The PDK used here is ASAP7 with modified .lib files: the timing, capacitance and power values were changed, while the .lef, .gds and wire RC files are unchanged. All results below are for the modified .lib, and differ from what the original PDK gives.

$ cat src/rtl/bcd_pkg.sv
// Shared BCD definitions: converter state encoding, digit limit and a digit-validity helper
// reused by the BCD decoder family.
package bcd_pkg;

   typedef enum logic [1:0] {
      IDLE,
      CONV,
      DONE
   } conv_state_t;

   localparam logic [3:0] BCD_MAX = 4'd9;

   function automatic logic is_bcd(input logic [3:0] digit);
      return digit <= BCD_MAX;
   endfunction

endpackage

$ cat src/rtl/bcd_digit_check.sv
// Combinational validity flag for one BCD digit: high when the nibble is 0..9.
module bcd_digit_check
   import bcd_pkg::*;
(
   input  logic [3:0] digit,
   output logic       valid
);

   assign valid = is_bcd(digit);

endmodule

$ cat src/rtl/bcd_to_binary_seq.sv
// Sequential packed-BCD to binary converter: accepts NDIG digits, accumulates MSD-first
// one digit per clock, and presents the result (or 0 with err) on a valid/ready port.
module bcd_to_binary_seq
   import bcd_pkg::*;
#(
   parameter  int NDIG  = 4,
   localparam int BIN_W = $clog2(10**NDIG)
) (
   input  logic              clk,
   input  logic              rst,
   input  logic              in_valid,
   output logic              in_ready,
   input  logic [4*NDIG-1:0] bcd_in,
   output logic              out_valid,
   input  logic              out_ready,
   output logic [BIN_W-1:0]  bin_out,
   output logic              err
);

   localparam int WORD_W = 4 * NDIG;
   localparam int CNT_W  = $clog2(NDIG + 1);
   localparam logic [CNT_W-1:0] LAST_CNT = CNT_W'(NDIG - 1);

   conv_state_t       state;
   logic [BIN_W-1:0]  acc;
   logic [BIN_W-1:0]  acc_next;
   logic [WORD_W-1:0] shift_reg;
   logic [CNT_W-1:0]  cnt;
   logic [BIN_W-1:0]  bin_r;
   logic              err_r;
   logic [NDIG-1:0]   digit_ok;
   logic              any_bad;

   for (genvar g = 0; g < NDIG; g++) begin : g_chk
      bcd_digit_check u_chk (
         .digit (bcd_in[4*g +: 4]),
         .valid (digit_ok[g])
      );
   end

   assign any_bad = |(~digit_ok);

   // acc*10 as shift-add; invalid digits are still accumulated, the output mux hides them
   assign acc_next = (acc << 3) + (acc << 1) + BIN_W'(shift_reg[WORD_W-1 -: 4]);

   always_ff @(posedge clk) begin
      if (rst) begin
         state     <= IDLE;
         acc       <= '0;
         shift_reg <= '0;
         cnt       <= '0;
         bin_r     <= '0;
         err_r     <= 1'b0;
      end else begin
         case (state)
            IDLE: begin
               if (in_valid) begin
                  shift_reg <= bcd_in;
                  acc       <= '0;
                  cnt       <= '0;
                  err_r     <= any_bad;
                  bin_r     <= '0;
                  state     <= CONV;
               end
            end
            CONV: begin
               acc       <= acc_next;
               shift_reg <= shift_reg << 4;
               cnt       <= cnt + 1'b1;
               if (cnt == LAST_CNT) begin
                  bin_r <= err_r ? '0 : acc_next;
                  state <= DONE;
               end
            end
            DONE: begin
               if (out_ready) state <= IDLE;
            end
            default: state <= IDLE;
         endcase
      end
   end

   assign in_ready  = (state == IDLE);
   assign out_valid = (state == DONE);
   assign bin_out   = bin_r;
   assign err       = err_r;

endmodule

$ cat config.mk
export PLATFORM = asap7
export DESIGN_NAME = bcd_to_binary_seq
export DESIGN_NICKNAME = d
export VERILOG_FILES = /design/src/rtl/bcd_pkg.sv /design/src/rtl/bcd_digit_check.sv /design/src/rtl/bcd_to_binary_seq.sv
export SDC_FILE = /design/constraint.sdc
export NUM_CORES = 1
export LEC_CHECK = 0
export BC_NLDM_LIB_FILES = /design/modified/asap7sc7p5t_AO_RVT_FF_nldm_211120.lib /design/modified/asap7sc7p5t_INVBUF_RVT_FF_nldm_220122.lib /design/modified/asap7sc7p5t_OA_RVT_FF_nldm_211120.lib /design/modified/asap7sc7p5t_SIMPLE_RVT_FF_nldm_211120.lib /design/modified/asap7sc7p5t_SEQ_RVT_FF_nldm_220123.lib
export BUFFER_PORTS_ARGS = -buffer_cell BUFx4_ASAP7_75t_R
export CAP_MARGIN = 20
export CORE_ASPECT_RATIO = 0.75
export CORE_MARGIN = 1
export CORE_UTILIZATION = 50
export CORNER = BC
export CTS_BUF_LIST = BUFx16f_ASAP7_75t_R
export CTS_CLUSTER_SIZE = 12
export DETAILED_ROUTE_END_ITERATION = 6
export GPL_ROUTABILITY_DRIVEN = 0
export GPL_TIMING_DRIVEN = 1
export PLACE_DENSITY = 0.71
export SLEW_MARGIN = 10
export SYNTH_ARGS = -nofsm -noshare
export SYNTH_HDL_FRONTEND = slang
export SYNTH_SLANG_ARGS = --single-unit
$ cat constraint.sdc
# times in ps, capacitances in fF
create_clock -name clk -period 620 [get_ports clk]
set_input_delay 124 -clock clk [delete_from_list [all_inputs] [get_ports clk]]
set_output_delay 124 -clock clk [all_outputs]
set_load 0.5 [all_outputs]
$ cat asap7_excerpts/config.mk
# Some lines of asap7/config.mk
# The design's config.mk overrides what is set with ?=.
export DONT_USE_CELLS          = *x1p*_ASAP7* *xp*_ASAP7*
export DONT_USE_CELLS          += SDF* ICG*
export PLACE_DENSITY ?= 0.60
export MIN_ROUTING_LAYER       ?= M2
export MIN_CLK_ROUTING_LAYER   ?= M4
export MAX_ROUTING_LAYER       ?= M7
$ cat asap7_excerpts/tech.lef
# Some lines of asap7/lef/asap7_tech_1x_201209.lef
LAYER M2
  TYPE ROUTING ;
  DIRECTION HORIZONTAL ;
  WIDTH 0.018 ;
  PITCH 0.045 0.036 ;
END M2
LAYER M3
  TYPE ROUTING ;
  DIRECTION VERTICAL ;
  PITCH 0.036 ;
  WIDTH 0.018 ;
END M3
LAYER M4
  TYPE ROUTING ;
  DIRECTION HORIZONTAL ;
  PITCH 0.048 ;
  WIDTH 0.024 ;
END M4
LAYER M5
  TYPE ROUTING ;
  DIRECTION VERTICAL ;
  PITCH 0.048 ;
  WIDTH 0.024 ;
END M5
LAYER M6
  TYPE ROUTING ;
  DIRECTION HORIZONTAL ;
  PITCH 0.064 ;
  WIDTH 0.032 ;
END M6
LAYER M7
  TYPE ROUTING ;
  DIRECTION VERTICAL ;
  PITCH 0.064 ;
  WIDTH 0.032 ;
  TYPE ROUTING ;
  DIRECTION VERTICAL ;
END M7
# Some lines of asap7/lef/asap7sc7p5t_28_R_1x_220121a.lef
SITE asap7sc7p5t
  CLASS CORE ;
  SIZE 0.054 BY 0.270 ;
END asap7sc7p5t
$ cat asap7_excerpts/setRC.tcl
# Some lines of asap7/setRC.tcl
# Resistance in kohm and capacitance in fF, per um of wire. Final timing uses extracted values instead.
set_layer_rc -layer M2 -resistance 4.62311E-02 -capacitance 1.84542E-01
set_layer_rc -layer M3 -resistance 3.63251E-02 -capacitance 1.53955E-01
set_layer_rc -layer M4 -resistance 2.03083E-02 -capacitance 1.89434E-01
set_layer_rc -layer M5 -resistance 1.93005E-02 -capacitance 1.71593E-01
set_layer_rc -layer M6 -resistance 1.18619E-02 -capacitance 1.76146E-01
set_layer_rc -layer M7 -resistance 1.25311E-02 -capacitance 1.47030E-01
set_wire_rc -signal -resistance 3.23151E-02 -capacitance 1.73323E-01
set_wire_rc -clock -resistance 5.13971E-02 -capacitance 1.44549E-01
$ cat asap7_excerpts/modified/cells.lib
/* modified .lib: these are not the original PDK's values */
/* An excerpt, not the whole library; the values are the modified ones that the flow read. It holds,
   for a selection of cell families, the type with the most total area after synthesis (run 1). Some
   cells of the worst setup path after layout (run 1) are included. Delay tables are given for some
   arcs of that path, cut to the rows and columns near its slews and loads. Of an arc's conditions,
   only those that set its delay on the path are kept. The other tables are samples, cut to their
   first index points. All files have the units and conditions of the first. Other cells, attributes
   and tables are omitted. */
/* /design/modified/asap7sc7p5t_AO_RVT_FF_nldm_211120.lib (modified) */
library (asap7sc7p5t_AO_RVT_FF_nldm_211120) {
  delay_model : table_lookup;
  capacitive_load_unit (1,ff);
  leakage_power_unit : "1pW";
  time_unit : "1ps";
  voltage_unit : "1V";
  nom_voltage : 0.77;
  lu_table_template (delay_template_7x7_x1) {
    variable_1 : input_net_transition;
    variable_2 : total_output_net_capacitance;
  }
  cell (AO21x2_ASAP7_75t_R) {
    area : 0.10206;
    pin (Y) {
      direction : output;
      function : "(A1 * A2) + (B)";
      timing () {
        related_pin : "A1";
        timing_sense : positive_unate;
        timing_type : combinational;
        cell_rise (delay_template_7x7_x1) {
          index_1 ("10, 20, 40");
          index_2 ("1.44, 2.88, 5.76");
          values ( \
            "24.02, 27.8412, 34.4174", \
            "26.6538, 30.4676, 37.046", \
            "30.515, 34.3955, 41.1082" \
          );
        }
      }
    }
    pin (A1) {
      direction : input;
      capacitance : 0.470923;
    }
    pin (A2) {
      direction : input;
      capacitance : 0.483024;
    }
    pin (B) {
      direction : input;
      capacitance : 0.483216;
    }
  }
  cell (AOI211x1_ASAP7_75t_R) {
    area : 0.17496;
    leakage_power () {
      value : 82.0163;
    }
    pin (Y) {
      direction : output;
      function : "(!A1 * !B * !C) + (!A2 * !B * !C)";
    }
    pin (A1) {
      direction : input;
      capacitance : 0.695985;
    }
    pin (A2) {
      direction : input;
      capacitance : 0.75772;
    }
    pin (B) {
      direction : input;
      capacitance : 0.741055;
    }
    pin (C) {
      direction : input;
      capacitance : 0.805357;
    }
  }
}
/* /design/modified/asap7sc7p5t_INVBUF_RVT_FF_nldm_220122.lib (modified) */
library (asap7sc7p5t_INVBUF_RVT_FF_nldm_211120) {
  lu_table_template (delay_template_7x7_x1) {
    variable_1 : input_net_transition;
    variable_2 : total_output_net_capacitance;
  }
  power_lut_template (power_template_7x7_x1) {
    variable_1 : input_transition_time;
    variable_2 : total_output_net_capacitance;
  }
  cell (BUFx2_ASAP7_75t_R) {
    area : 0.0729;
    leakage_power () {
      value : 197.441;
    }
    pin (Y) {
      direction : output;
      function : "A";
      timing () {
        related_pin : "A";
        timing_sense : positive_unate;
        timing_type : combinational;
        cell_rise (delay_template_7x7_x1) {
          index_1 ("5, 10, 20");
          index_2 ("1.44, 2.88");
          values ( \
            "10.2664, 12.1166", \
            "11.5, 13.3455", \
            "13.6862, 15.5202" \
          );
        }
      }
      internal_power () {
        related_pin : "A";
        rise_power (power_template_7x7_x1) {
          index_1 ("5, 10, 20");
          index_2 ("1.44, 2.88");
          values ( \
            "0.223054, 0.233233", \
            "0.216377, 0.225241", \
            "0.210709, 0.216901" \
          );
        }
      }
    }
    pin (A) {
      direction : input;
      capacitance : 0.473174;
    }
  }
  cell (INVx1_ASAP7_75t_R) {
    area : 0.04374;
    leakage_power () {
      value : 64.9062;
    }
    pin (Y) {
      direction : output;
      function : "!A";
      timing () {
        related_pin : "A";
        timing_sense : negative_unate;
        timing_type : combinational;
        cell_rise (delay_template_7x7_x1) {
          index_1 ("40, 80");
          index_2 ("1.44, 2.88");
          values ( \
            "20.1559, 28.0873", \
            "27.2352, 37.8079" \
          );
        }
      }
    }
    pin (A) {
      direction : input;
      capacitance : 0.642693;
    }
  }
}
/* /design/modified/asap7sc7p5t_OA_RVT_FF_nldm_211120.lib (modified) */
library (asap7sc7p5t_OA_RVT_FF_nldm_211120) {
  lu_table_template (delay_template_7x7_x1) {
    variable_1 : input_net_transition;
    variable_2 : total_output_net_capacitance;
  }
  cell (OA211x2_ASAP7_75t_R) {
    area : 0.11664;
    leakage_power () {
      value : 275.774;
    }
    pin (Y) {
      direction : output;
      function : "(A1 * B * C) + (A2 * B * C)";
      timing () {
        related_pin : "C";
        timing_sense : positive_unate;
        timing_type : combinational;
        when : "(A1 * A2 * B)";
        cell_fall (delay_template_7x7_x1) {
          index_1 ("10, 20, 40");
          index_2 ("1.44, 2.88, 5.76");
          values ( \
            "33.8313, 37.2742, 42.7343", \
            "37.7025, 41.1512, 46.5935", \
            "46.0743, 49.5253, 54.952" \
          );
        }
      }
    }
    pin (A1) {
      direction : input;
      capacitance : 0.546578;
    }
    pin (A2) {
      direction : input;
      capacitance : 0.576123;
    }
    pin (B) {
      direction : input;
      capacitance : 0.441387;
    }
    pin (C) {
      direction : input;
      capacitance : 0.451734;
    }
  }
}
/* /design/modified/asap7sc7p5t_SIMPLE_RVT_FF_nldm_211120.lib (modified) */
library (asap7sc7p5t_SIMPLE_RVT_FF_nldm_250407) {
  lu_table_template (delay_template_7x7) {
    variable_1 : input_net_transition;
    variable_2 : total_output_net_capacitance;
  }
  power_lut_template (power_template_7x7) {
    variable_1 : input_transition_time;
    variable_2 : total_output_net_capacitance;
  }
  cell (AND2x2_ASAP7_75t_R) {
    area : 0.08748;
    cell_leakage_power : 143.482;
    leakage_power () {
      value : 143.482;
    }
    pin (Y) {
      direction : output;
      function : "(A * B)";
      timing () {
        related_pin : "A";
        timing_sense : positive_unate;
        timing_type : combinational;
        cell_rise (delay_template_7x7) {
          index_1 ("5, 10");
          index_2 ("1.44, 2.88");
          values ( \
            "14.5132, 16.9983", \
            "15.4819, 17.9646" \
          );
        }
      }
    }
    pin (A) {
      direction : input;
      capacitance : 0.610769;
    }
    pin (B) {
      direction : input;
      capacitance : 0.623172;
    }
  }
  cell (FAx1_ASAP7_75t_R) {
    area : 0.20412;
    pin (CON) {
      direction : output;
      function : "(!A * !B) + (!A * !CI) + (!B * !CI)";
      timing () {
        related_pin : "B";
        timing_sense : negative_unate;
        timing_type : combinational;
        when : "(A * !CI)";
        cell_fall (delay_template_7x7) {
          index_1 ("40, 80, 160");
          index_2 ("1.44, 2.88, 5.76, 11.52");
          values ( \
            "26.3238, 33.6512, 46.313, 71.0326", \
            "33.2483, 42.8185, 58.5518, 84.2396", \
            "41.8694, 54.4715, 75.0259, 107.966" \
          );
        }
      }
    }
    pin (SN) {
      direction : output;
      function : "(A * B * !CI) + (A * !B * CI) + (!A * B * CI) + (!A * !B * !CI)";
    }
    pin (A) {
      direction : input;
      capacitance : 1.61419;
    }
    pin (B) {
      direction : input;
      capacitance : 1.77116;
    }
    pin (CI) {
      direction : input;
      capacitance : 1.30452;
    }
  }
  cell (MAJx2_ASAP7_75t_R) {
    area : 0.13122;
    cell_leakage_power : 165.479;
    leakage_power () {
      value : 165.479;
    }
    pin (Y) {
      direction : output;
      function : "(A * B) + (A * C) + (B * C)";
    }
    pin (A) {
      direction : input;
      capacitance : 0.52147;
    }
    pin (B) {
      direction : input;
      capacitance : 0.988053;
    }
    pin (C) {
      direction : input;
      capacitance : 0.850877;
    }
  }
  cell (NAND2x1_ASAP7_75t_R) {
    area : 0.08748;
    cell_leakage_power : 162.111;
    leakage_power () {
      value : 162.111;
    }
    pin (Y) {
      direction : output;
      function : "(!A) + (!B)";
      timing () {
        related_pin : "A";
        timing_sense : negative_unate;
        timing_type : combinational;
        cell_rise (delay_template_7x7) {
          index_1 ("5, 10, 20");
          index_2 ("0.72, 1.44");
          values ( \
            "8.29779, 10.4402", \
            "10.0516, 12.2068", \
            "13.1549, 15.7193" \
          );
        }
      }
    }
    pin (A) {
      direction : input;
      capacitance : 1.06819;
    }
    pin (B) {
      direction : input;
      capacitance : 1.06974;
    }
  }
  cell (NOR2x1_ASAP7_75t_R) {
    area : 0.08748;
    cell_leakage_power : 80.7363;
    leakage_power () {
      value : 80.7363;
    }
    pin (Y) {
      direction : output;
      function : "(!A * !B)";
      timing () {
        related_pin : "A";
        timing_sense : negative_unate;
        timing_type : combinational;
        cell_rise (delay_template_7x7) {
          index_1 ("5, 10, 20");
          index_2 ("0.72, 1.44, 2.88");
          values ( \
            "7.13901, 9.12662, 13.0141", \
            "8.42133, 10.4724, 14.3794", \
            "10.0734, 12.5188, 16.8601" \
          );
        }
      }
    }
    pin (A) {
      direction : input;
      capacitance : 1.02407;
    }
    pin (B) {
      direction : input;
      capacitance : 1.03794;
    }
  }
  cell (OR3x1_ASAP7_75t_R) {
    area : 0.08748;
    cell_leakage_power : 186.385;
    leakage_power () {
      value : 186.385;
    }
    pin (Y) {
      direction : output;
      function : "(A) + (B) + (C)";
      timing () {
        related_pin : "A";
        timing_sense : positive_unate;
        timing_type : combinational;
        cell_rise (delay_template_7x7) {
          index_1 ("5, 10, 20");
          index_2 ("0.72, 1.44");
          values ( \
            "8.98698, 10.8595", \
            "10.253, 12.1279", \
            "11.9822, 13.8841" \
          );
        }
      }
    }
    pin (A) {
      direction : input;
      capacitance : 0.738675;
    }
    pin (B) {
      direction : input;
      capacitance : 0.692901;
    }
    pin (C) {
      direction : input;
      capacitance : 0.730283;
    }
  }
  cell (XNOR2x2_ASAP7_75t_R) {
    area : 0.16038;
    cell_leakage_power : 253.159;
    leakage_power () {
      value : 253.159;
    }
    pin (Y) {
      direction : output;
      function : "(A * B) + (!A * !B)";
      internal_power () {
        related_pin : "B";
        rise_power (power_template_7x7) {
          index_1 ("5, 10");
          index_2 ("1.44, 2.88, 5.76");
          values ( \
            "1.47345, 1.4967, 1.51644", \
            "1.45937, 1.48123, 1.50218" \
          );
        }
      }
    }
    pin (A) {
      direction : input;
      capacitance : 0.995661;
    }
    pin (B) {
      direction : input;
      capacitance : 0.933193;
    }
  }
  cell (XOR2x2_ASAP7_75t_R) {
    area : 0.16038;
    pin (Y) {
      direction : output;
      function : "(A * !B) + (!A * B)";
      timing () {
        related_pin : "B";
        timing_sense : non_unate;
        timing_type : combinational;
        cell_rise (delay_template_7x7) {
          index_1 ("5, 10");
          index_2 ("1.44, 2.88, 5.76");
          values ( \
            "27.0822, 30.0669, 35.1746", \
            "28.947, 31.9403, 37.0351" \
          );
        }
      }
    }
    pin (A) {
      direction : input;
      capacitance : 0.91616;
    }
    pin (B) {
      direction : input;
      capacitance : 0.995201;
    }
  }
}
/* /design/modified/asap7sc7p5t_SEQ_RVT_FF_nldm_220123.lib (modified) */
library (asap7sc7p5t_SEQ_RVT_FF_nldm_220123) {
  lu_table_template (delay_template_7x7) {
    variable_1 : input_net_transition;
    variable_2 : total_output_net_capacitance;
  }
  power_lut_template (passive_power_template_7x1) {
    variable_1 : input_transition_time;
  }
  cell (DFFHQNx1_ASAP7_75t_R) {
    area : 0.2916;
    leakage_power () {
      value : 189.879;
    }
    pin (QN) {
      direction : output;
      function : "IQN";
      timing () {
        related_pin : "CLK";
        timing_sense : non_unate;
        timing_type : rising_edge;
        cell_rise (delay_template_7x7) {
          index_1 ("5, 10");
          index_2 ("5.76, 11.52");
          values ( \
            "44.4186, 58.1427", \
            "45.76, 59.4954" \
          );
        }
      }
    }
    pin (CLK) {
      direction : input;
      capacitance : 0.464589;
      internal_power () {
        when : "(!D * !QN)";
        fall_power (passive_power_template_7x1) {
          index_1 ("5, 10, 20");
          values ( \
            "0.766435, 0.760248, 0.754742" \
          );
        }
      }
    }
    pin (D) {
      direction : input;
      capacitance : 0.553001;
    }
    ff (IQN,IQNN) {
      clocked_on : "CLK";
      next_state : "!D";
    }
  }
}
(results with the modified .lib)
After elaboration in Yosys (flattened, before gate mapping). Cells that the tools add are included.

Equal/unequal tests: 6. Multiplexer cells: 13. Shifts and indexed selects: 0. Divide/modulo/power cells: 0. Add/sub/neg operators: 3. Bitwise operators: 1. $lt $le $gt $ge: 4. Reduce and logical (&&, ||, !) cells: 7. Multiply operators: 0.

Operator list (number): $mux 14 (3); $pmux 16 s2 (1); $pmux 14 s2 (1); $pmux 13 s2 (1); $le 4x4->1 const B (4); $mux 16 (1); $add 14x14->14 (1); $add 14x4->14 (1); $mux 2 (3); $pmux 2 s3 (1); $pmux 3 s2 (1); $reduce_and 3->1 (2); $ne 2x2->1 const B (2); $not 4->4 (1); $reduce_and 2->1 (2); $reduce_or 4->1 (1); $add 3x1->3 const B (1); $eq 3x2->1 const B (1); $mux 3 (1); $eq 2x1->1 const B (1); $eq 2x2->1 const B (1); $logic_not 2->1 (1); $ne 2x1->1 const B (1); $reduce_bool 2->1 (1).

Input port bits: 20. Memories: 0. Logic and storage cells: 40. Bits in writable memories: 0. ROM bits: 0. Output and inout bits: 17. Register bits: 49. Latch bits: 0.

Depth between registers and ports, before layout. Gate-level depths: netlist (run 1).

Word-level depth: 5. Gate-level depth with buffers: 13. Gate-level depth less buffers: 11.

By module. Synthesis (run 1) repeated with hierarchy kept, for this count alone.

Cell total of the unflattened synthesis: 390. Area, all modules: 49.324 um^2.

Modules (own cells, without submodules): bcd_to_binary_seq (area an instance 48.858 um^2, sequential area each 14.288 um^2, cells each 386, times used 1); bcd_digit_check (area an instance 0.117 um^2, sequential area each 0.000 um^2, cells each 1, times used 4).

Least setup slack after synthesis (run 1). Ideal clock, no wire load.

Path type: register to register. Start: register acc[0]. End: register bin_r[12] (netlist: bin_out[12]). Data arrival time: 371.9 ps. Buffers on the path: 1. Period minus slack after synthesis: 384.6 ps. Library setup time: 12.7 ps. Path slack: 235.4 ps. Data required time: 607.3 ps. Cell stages (with the launch flop): 12. Cells stage by stage: DFFHQNx1 -> FAx1 -> FAx1 -> INVx1 -> AO21x2 -> AOI221x1 -> AO21x1 -> OA211x2 -> OA21x2 -> XOR2x2 -> AO33x2 -> BUFx3.

Longest elaborated chain between the ends: 5.

Ends and longest elaborated chain: from (decl) (line bcd_to_binary_seq.sv:25) `logic [BIN_W-1:0] acc;`; from (signal assigned) (line bcd_to_binary_seq.sv:67) `acc <= acc_next;`; $add 14x14->14 (line bcd_to_binary_seq.sv:44) `assign acc_next = (acc << 3) + (acc << 1) + BIN_W'(shift_reg[WORD_W-1 -: 4]);`; $add 14x4->14 (line bcd_to_binary_seq.sv:44); $mux 14 (line bcd_to_binary_seq.sv:71) `bin_r <= err_r ? '0 : acc_next;`; $mux 14 (line bcd_to_binary_seq.sv:70) `if (cnt == LAST_CNT) begin`; $pmux 14 s2 (line bcd_to_binary_seq.sv:55) `case (state)`; to (signal assigned) (line bcd_to_binary_seq.sv:71); to (decl) (line bcd_to_binary_seq.sv:29) `logic [BIN_W-1:0] bin_r;`.

No other way between the ends. The select of a mux whose other input is x is not followed. A chain may end at the register's enable or synchronous reset.

Final worst setup path (run 1).
Start: register acc[2]. End: register bin_r[12] (netlist: bin_out[12]).

The elaborated chain is that of the path after synthesis.

Use of the excerpt's cells after synthesis (run 1).
Instances and area: DFFHQNx1 (number 49, area of all instances 14.288 um^2); XNOR2x2 (number 22, area of all instances 3.528 um^2); BUFx2 (number 36, area of all instances 2.624 um^2); AND2x2 (number 26, area of all instances 2.274 um^2); AOI211x1 (number 12, area of all instances 2.100 um^2); OA211x2 (number 18, area of all instances 2.100 um^2); OR3x1 (number 22, area of all instances 1.925 um^2); NAND2x1 (number 21, area of all instances 1.837 um^2); INVx1 (number 39, area of all instances 1.706 um^2); NOR2x1 (number 18, area of all instances 1.575 um^2); XOR2x2 (number 7, area of all instances 1.123 um^2); MAJx2 (number 5, area of all instances 0.656 um^2); FAx1 (number 2, area of all instances 0.408 um^2); AO21x2 (number 1, area of all instances 0.102 um^2); other types (23) (number 107, area of all instances 12.276 um^2); total (number 385, area of all instances 48.522 um^2).

Slew, load and delay along the final worst setup path (run 1). Loads are pin plus wire capacitance. Wire resistance can move a delay away from a plain table lookup.

Path type: register to register. Clock arrival at the launching flip-flop: 25.7 ps.

Arc by arc: DFFHQNx1 (arc CLK->QN, edges rise->rise, wire delay to the input 0.0 ps, input slew 8.4 ps, output load 7.64 fF, cell delay 49.6 ps, output arrival 75.3 ps); FAx1 (arc B->CON, edges rise->fall, wire delay to the input 0.4 ps, input slew 46.7 ps, output load 5.65 fF, cell delay 47.6 ps, output arrival 123.4 ps); FAx1 (arc CON->SN, edges fall->rise, wire delay to the input 0.0 ps, input slew 69.7 ps, output load 2.99 fF, cell delay 37.8 ps, output arrival 161.2 ps); FAx1 (arc B->CON, edges rise->fall, wire delay to the input 0.2 ps, input slew 69.6 ps, output load 1.88 fF, cell delay 34.2 ps, output arrival 195.6 ps); INVx1 (arc A->Y, edges fall->rise, wire delay to the input 0.1 ps, input slew 41.4 ps, output load 2.13 fF, cell delay 24.2 ps, output arrival 219.9 ps); AO21x2 (arc A1->Y, edges rise->rise, wire delay to the input 0.0 ps, input slew 30.2 ps, output load 1.75 fF, cell delay 29.4 ps, output arrival 249.4 ps); AOI221x1 (arc B1->Y, edges rise->fall, wire delay to the input 0.1 ps, input slew 17.1 ps, output load 2.36 fF, cell delay 31.1 ps, output arrival 280.5 ps); AO21x1 (arc A2->Y, edges fall->fall, wire delay to the input 0.1 ps, input slew 57.8 ps, output load 0.49 fF, cell delay 34.4 ps, output arrival 315.0 ps); OA211x2 (arc C->Y, edges fall->fall, wire delay to the input 0.0 ps, input slew 11.5 ps, output load 3.84 fF, cell delay 39.5 ps, output arrival 354.5 ps); OA21x2 (arc A1->Y, edges fall->fall, wire delay to the input 0.6 ps, input slew 21.0 ps, output load 1.09 fF, cell delay 23.4 ps, output arrival 378.5 ps); XOR2x2 (arc B->Y, edges fall->rise, wire delay to the input 0.1 ps, input slew 8.6 ps, output load 0.96 fF, cell delay 27.4 ps, output arrival 406.0 ps); AO33x2 (arc B2->Y, edges rise->rise, wire delay to the input 0.1 ps, input slew 8.5 ps, output load 0.70 fF, cell delay 31.3 ps, output arrival 437.4 ps).

Data arrival time: 437.5 ps. Data required time: 633.9 ps. Path slack: 196.5 ps.

(results with the modified .lib)
==> impl_metrics.tcl, run 1 <==
set metrics [dict create \
    status "finished, final reports clean" \
    drive_gt1_share_pct 38.6 \
    yosysMostFrequentCell "DFFHQNx1" \
    die-area_um2 141 \
    arrival_ps 437 \
    numCtsBuffers 5 \
    tns_ps 0 \
    area.growth.synth_to_final_pct 9.26 \
    holdPathStages 1 \
    synth_seq_cells 49 \
    ys_seq_area_share_pct 29.4 \
    row_count 31 \
    worst_pin_slew_ps 206 \
    synthesis.nets 407 \
    slew_viol_final 0 \
    core_um2 94.9 \
    r2r-end "bin_out[12]" \
    post-route-min-period_ps 424 \
    synth_top_area_cell "DFFHQNx1" \
    synth_cell_types 37 \
    netlist_area_um2 48.5 \
    io_pins 37 \
    cts.sinks 49 \
    timing.final.crit_share_pct 68.3 \
    rr_worst_depth 10 \
    nNetsFinal 412 \
    irDropWorstVdd_uv 2220 \
    grt_max_degree 37 \
    viasPerCell 7.61 \
    postCtsHoldBufs 0 \
    insertedDiodeCount 0 \
    rrSetupSlack_ps 196 \
    drc 0 \
    finalPower_uw 316 \
    crit_path_max_fanout 7 \
    synth.top_cell.area_share_pct 29.4 \
    seq_area_um2 14.3 \
    synthArstFlopShare_pct 0 \
    clkTransAtPathRegs_ps 8 \
    dieWidth_um 13.4 \
    wl_um 910 \
    grt_pass1_wl_um 1480 \
    relSlewSlack_pct 35.7 \
    drt_iter0_drc 73 \
    synth_area_leaders "DFFHQNx1 (29%), XNOR2x2 (7.3%), BUFx2 (5.4%), AND2x2 (4.7%), AOI211x1 (4.3%)" \
    yosysWarningCount 1 \
    multiInputGateArea_um2 29.6 \
    min_path_type "reg -> reg" \
    syn_inst 385 \
    clock_path_buffers 2 \
    critical_path_class "reg -> reg" \
    postCtsSetupBuffers 0 \
    grt_util_all_layers_pct 8.10 \
    synth_common_cells "DFFHQNx1 (49), INVx1 (39), BUFx2 (36)" \
    worstPathRequired_ps 634 \
    hold_end "shift_reg[11]" \
    wl_per_cell_um 2.01 \
    critPathLaunchType "flop" \
    hold_violations 0 \
    dr.pass1.iters 4 \
    endpoint_kind "flop" \
    die-height_um 10.5 \
    cts_root_buffer "BUFx16f" \
    power_density_nw_per_um2 5960 \
    finalSetupViolCount 0 \
    insertion_delay_ps 26 \
    grt_setup_unrepaired "no" \
    min_from "shift_reg[11]" \
    first_global_vias 3073 \
    hpwl_um 638 \
    fmax_mhz 2360 \
    cts_resized 0 \
    synthFlopType "DFFHQNx1" \
    maxCapViolCount 0 \
    initial_core_util_pct 51.1 \
    syn-mean-instance-area_um2 0.126 \
    cts_tree "built" \
    largest_reg_flops 16 \
    num-fill-cells 493 \
    grt-ovfl-total 0 \
    r2r-start "acc[2]" \
    cp-startpoint "acc[2]" \
    portBuffers 36 \
    fin_skew_ps 2.22 \
    p_leak_uw 0.0625 \
    ant_nets 0 \
    htree_levels 2 \
    vias 3449 \
]
metrics by stage:
stage | utilization (%) | hold WS [ps] | cell area (um^2) | worst slack [ps] | cells
2_1_floorplan | - | 39.1 | 48.5 | 235 | 385
3_3_place_gp | 53.9 | 40.6 | 51.1 | 209 | 445
3_5_place_dp | 53.9 | 40.6 | 51.1 | 195 | 445
4_1_cts | 55.9 | 41.5 | 53.0 | 197 | 453
5_1_grt | 55.9 | 42.6 | 53.0 | 182 | 453
6_report | 55.9 | 41.2 | 53.0 | 196 | 453
kinds of logic after synthesis:
| logic type | after synthesis | share of synthesized area, % |
|---|---|---|
| compound gates | 100 | 25.9 |
| xor+xnor | 30 | 9.95 |
| fa+ha+maj | 7 | 2.19 |
| buf+inv | 78 | 9.59 |
| flops | 49 | 29.4 |
| simple gates | 121 | 22.9 |
power by group:
group | switching (uW) | internal [uW]
logic | 23.7 | 29.1
clock network | 47.1 | 76.3
registers | 6.19 | 133
total | 77.0 | 239
area by class of cell:
| cell class | count | area share (%) |
|---|---|---|
| sequential | 49 | 27.0 |
| tap | 62 | 3.41 |
| clock buffer | 5 | 3.03 |
| clock inverter | 3 | 0.495 |
| multi-input combinational | 258 | 55.8 |
| timing repair buffer | 37 | 7.10 |
| inverter | 39 | 3.22 |
placed cells by master (no fill, tap or decap), drive strengths merged, types with 18 or more instances in the layout:
| cell type | count |
|---|---|
| DFFHQN | 49 |
| INV | 42 |
| BUF | 42 |
| AND2 | 26 |
| XNOR2 | 22 |
| OR3 | 22 |
| NAND2 | 21 |
| NOR2 | 18 |
| OA21 | 18 |
| OA211 | 18 |
critical path, stage by stage (launching register included):
cell	delay, ps
DFFHQNx1	50
FAx1	85
FAx1	34
INVx1	24
AO21x2	29
AOI221x1	31
AO21x1	34
OA211x2	39
OA21x2	23
XOR2x2	27
AO33x2	31
per-layer routing:
layer,global-route usage (%),wire length (um)
M2,20.6,384
M3,14.3,414
M4,2.70,86
M5,2.02,25
M6,0,0
M7,0,0
how the worst max path moves through the flow:
stage / slack (ps) / to / depth (start not counted)
CTS: 197 / bin_out[12] / 10
global route: 182 / bin_out[12] / 10
floorplan: 235 / bin_out[12] / 11
finish: 196 / bin_out[12] / 10
global placement: 209 / bin_out[12] / 10
detailed placement: 195 / bin_out[12] / 10
(Power assumes the default switching activity.)
==> run 2, diff against run 1 <==
==> constraint.sdc (replaced) <==
# times in ps, capacitances in fF
create_clock -name clk -period 410 [get_ports clk]
set_input_delay 82 -clock clk [delete_from_list [all_inputs] [get_ports clk]]
set_output_delay 82 -clock clk [all_outputs]
set_load 0.5 [all_outputs]
(results with the modified .lib)
==> impl_metrics.tcl, run 2 (same netlist as run 1, synthesis figures left out) <==
set metrics [dict create \
    worst_pin_slew_ps 132 \
    timing.hold.ws_ps 40.9 \
    drt_iter0_drc 95 \
    wl_per_cell_um 1.98 \
    min_path_type "reg -> reg" \
    p_leak_uw 0.0639 \
    hpwl_um 659 \
    clkTransAtPathRegs_ps 9 \
    insertion_delay_ps 26 \
    first_global_vias 3117 \
    fmax_mhz 2610 \
    p_sw_share_pct 23.2 \
    portBuffers 36 \
    cts_tree "built" \
    dp_cells 451 \
    critPathLaunchType "flop" \
    finalSetupViolCount 0 \
    grt_setup_unrepaired "no" \
    worstPathRequired_ps 423 \
    viasPerCell 7.42 \
    insertedDiodeCount 0 \
    power_density_nw_per_um2 8770 \
    cts.sinks 49 \
    area.growth.synth_to_final_pct 10.3 \
    combPwrFrac_pct 17.7 \
    tns_ps 0 \
    crit_path_max_fanout 7 \
    drive_gt1_share_pct 39.2 \
    dr_wl_m4_um 89 \
    num-fill-cells 483 \
    endpoint_kind "flop" \
    wl_um 910 \
    drc 0 \
    core_um2 94.9 \
    maxUsedRoutingLayer "M5" \
    dieWidth_um 13.4 \
    final_cell_mix "DFFHQNx1 (49), INVx1 (41), BUFx4 (36)" \
    wl_m3_um 405 \
    ant_nets 0 \
    row_count 31 \
    slew_viol_final 0 \
    p_sw_uw 109 \
    layout.cells.most_common "DFFHQNx1" \
    vias 3414 \
    critical_path_class "reg -> reg" \
    irDropWorstVdd_uv 3010 \
    io_pins 37 \
    die-height_um 10.5 \
    postCtsHoldBufs 0 \
    grt-ovfl-total 0 \
    internal-power_uw 360 \
    arrival_ps 396 \
    hold_violations 0 \
    grt_pass1_wl_um 1470 \
    post-route-min-period_ps 383 \
    cts_root_buffer "BUFx16f" \
    status "finished, final reports clean" \
    fin_skew_ps 2.87 \
    nNetsFinal 419 \
    maxCapViolCount 0 \
    clock_power_share_pct 37.4 \
    dr.pass1.iters 3 \
    instances_no_fill 460 \
    grt_util_all_layers_pct 8.04 \
    power_frac_seq_pct 44.9 \
    relSlewSlack_pct 58.8 \
    largest_reg_flops 16 \
    die-area_um2 141 \
    wl_m2_um 391 \
    grt_max_degree 37 \
    htree_levels 2 \
    clock_path_buffers 2 \
    timing.final.crit_share_pct 93.3 \
    initial_core_util_pct 51.1 \
    numCtsBuffers 5 \
]
[run 2: cell count changes in the layout (fill, tap and decap cells not counted)]
cell,before,now
INVx3,1,0
INVx1,39,41
BUFx3,1,8
INVx2,0,1
INVx4,1,0
INVx5,1,0
[run 2: area by class of cell]
class	instances	area [um^2]	area share (%)
Clock buffer	5	1.60	3.00
Clock inverter	3	0.146	0.272
Inverter	39	1.71	3.19
Multi-Input combinational cell	258	29.6	55.3
Sequential cell	49	14.3	26.7
Tap cell	62	1.81	3.38
Timing Repair Buffer	44	4.37	8.17
[run 2: final timing paths]
path / startpoint / endpoint / slack (ps) / cells past startpoint
setup / recovery: acc[2] / bin_out[12] / 27 / 11
hold / removal: shift_reg[10] / shift_reg[10] / 41 / 1
setup reg to reg: acc[2] / bin_out[12] / 27 / 11
hold reg to reg: shift_reg[10] / shift_reg[10] / 41 / 1
[run 2: timing repair]
item	CTS	global route
gates resized for setup	0	0
endpoints found under the setup margin	0	1
setup buffers	0	1
[run 2: critical path, cell delays in order (launching register included)]
cell and delay, ps:
DFFHQNx1 36, FAx1 61, BUFx3 15, FAx1 19, INVx1 22, AO21x2 29, AOI221x1 31, AO21x1 35
OA211x2 40, OA21x2 23, XOR2x2 27, AO33x2 32
[run 2: power groups by stage]
stage	clock network [uW]	registers, uW	logic (uW)
2_1_floorplan	0	211	72.3
3_3_place_gp	0	214	81.7
3_5_place_dp	0	215	81.8
4_1_cts	178	211	82.3
5_1_grt	182	211	86.3
6_report	176	211	83.2
[run 2: through the flow]
stage | worst slack [ps] | power, uW | instance area [um^2] | utilization [%]
after floorplan | 25.4 | 283 | 48.5 | -
after global placement | 20.0 | 296 | 51.7 | 54.4
after detailed placement | 10.7 | 296 | 51.7 | 54.4
after CTS | 12.3 | 471 | 53.4 | 56.3
after global routing | 17.5 | 479 | 53.5 | 56.4
final | 27.3 | 469 | 53.5 | 56.4
[run 2: layer usage]
layer  vias up  GRT usage [%]
M7           -              0
M6           0              0
M5           0           1.78
M4          31           2.61
M3         207           14.5
M2        1830           20.3
M1        1346              -
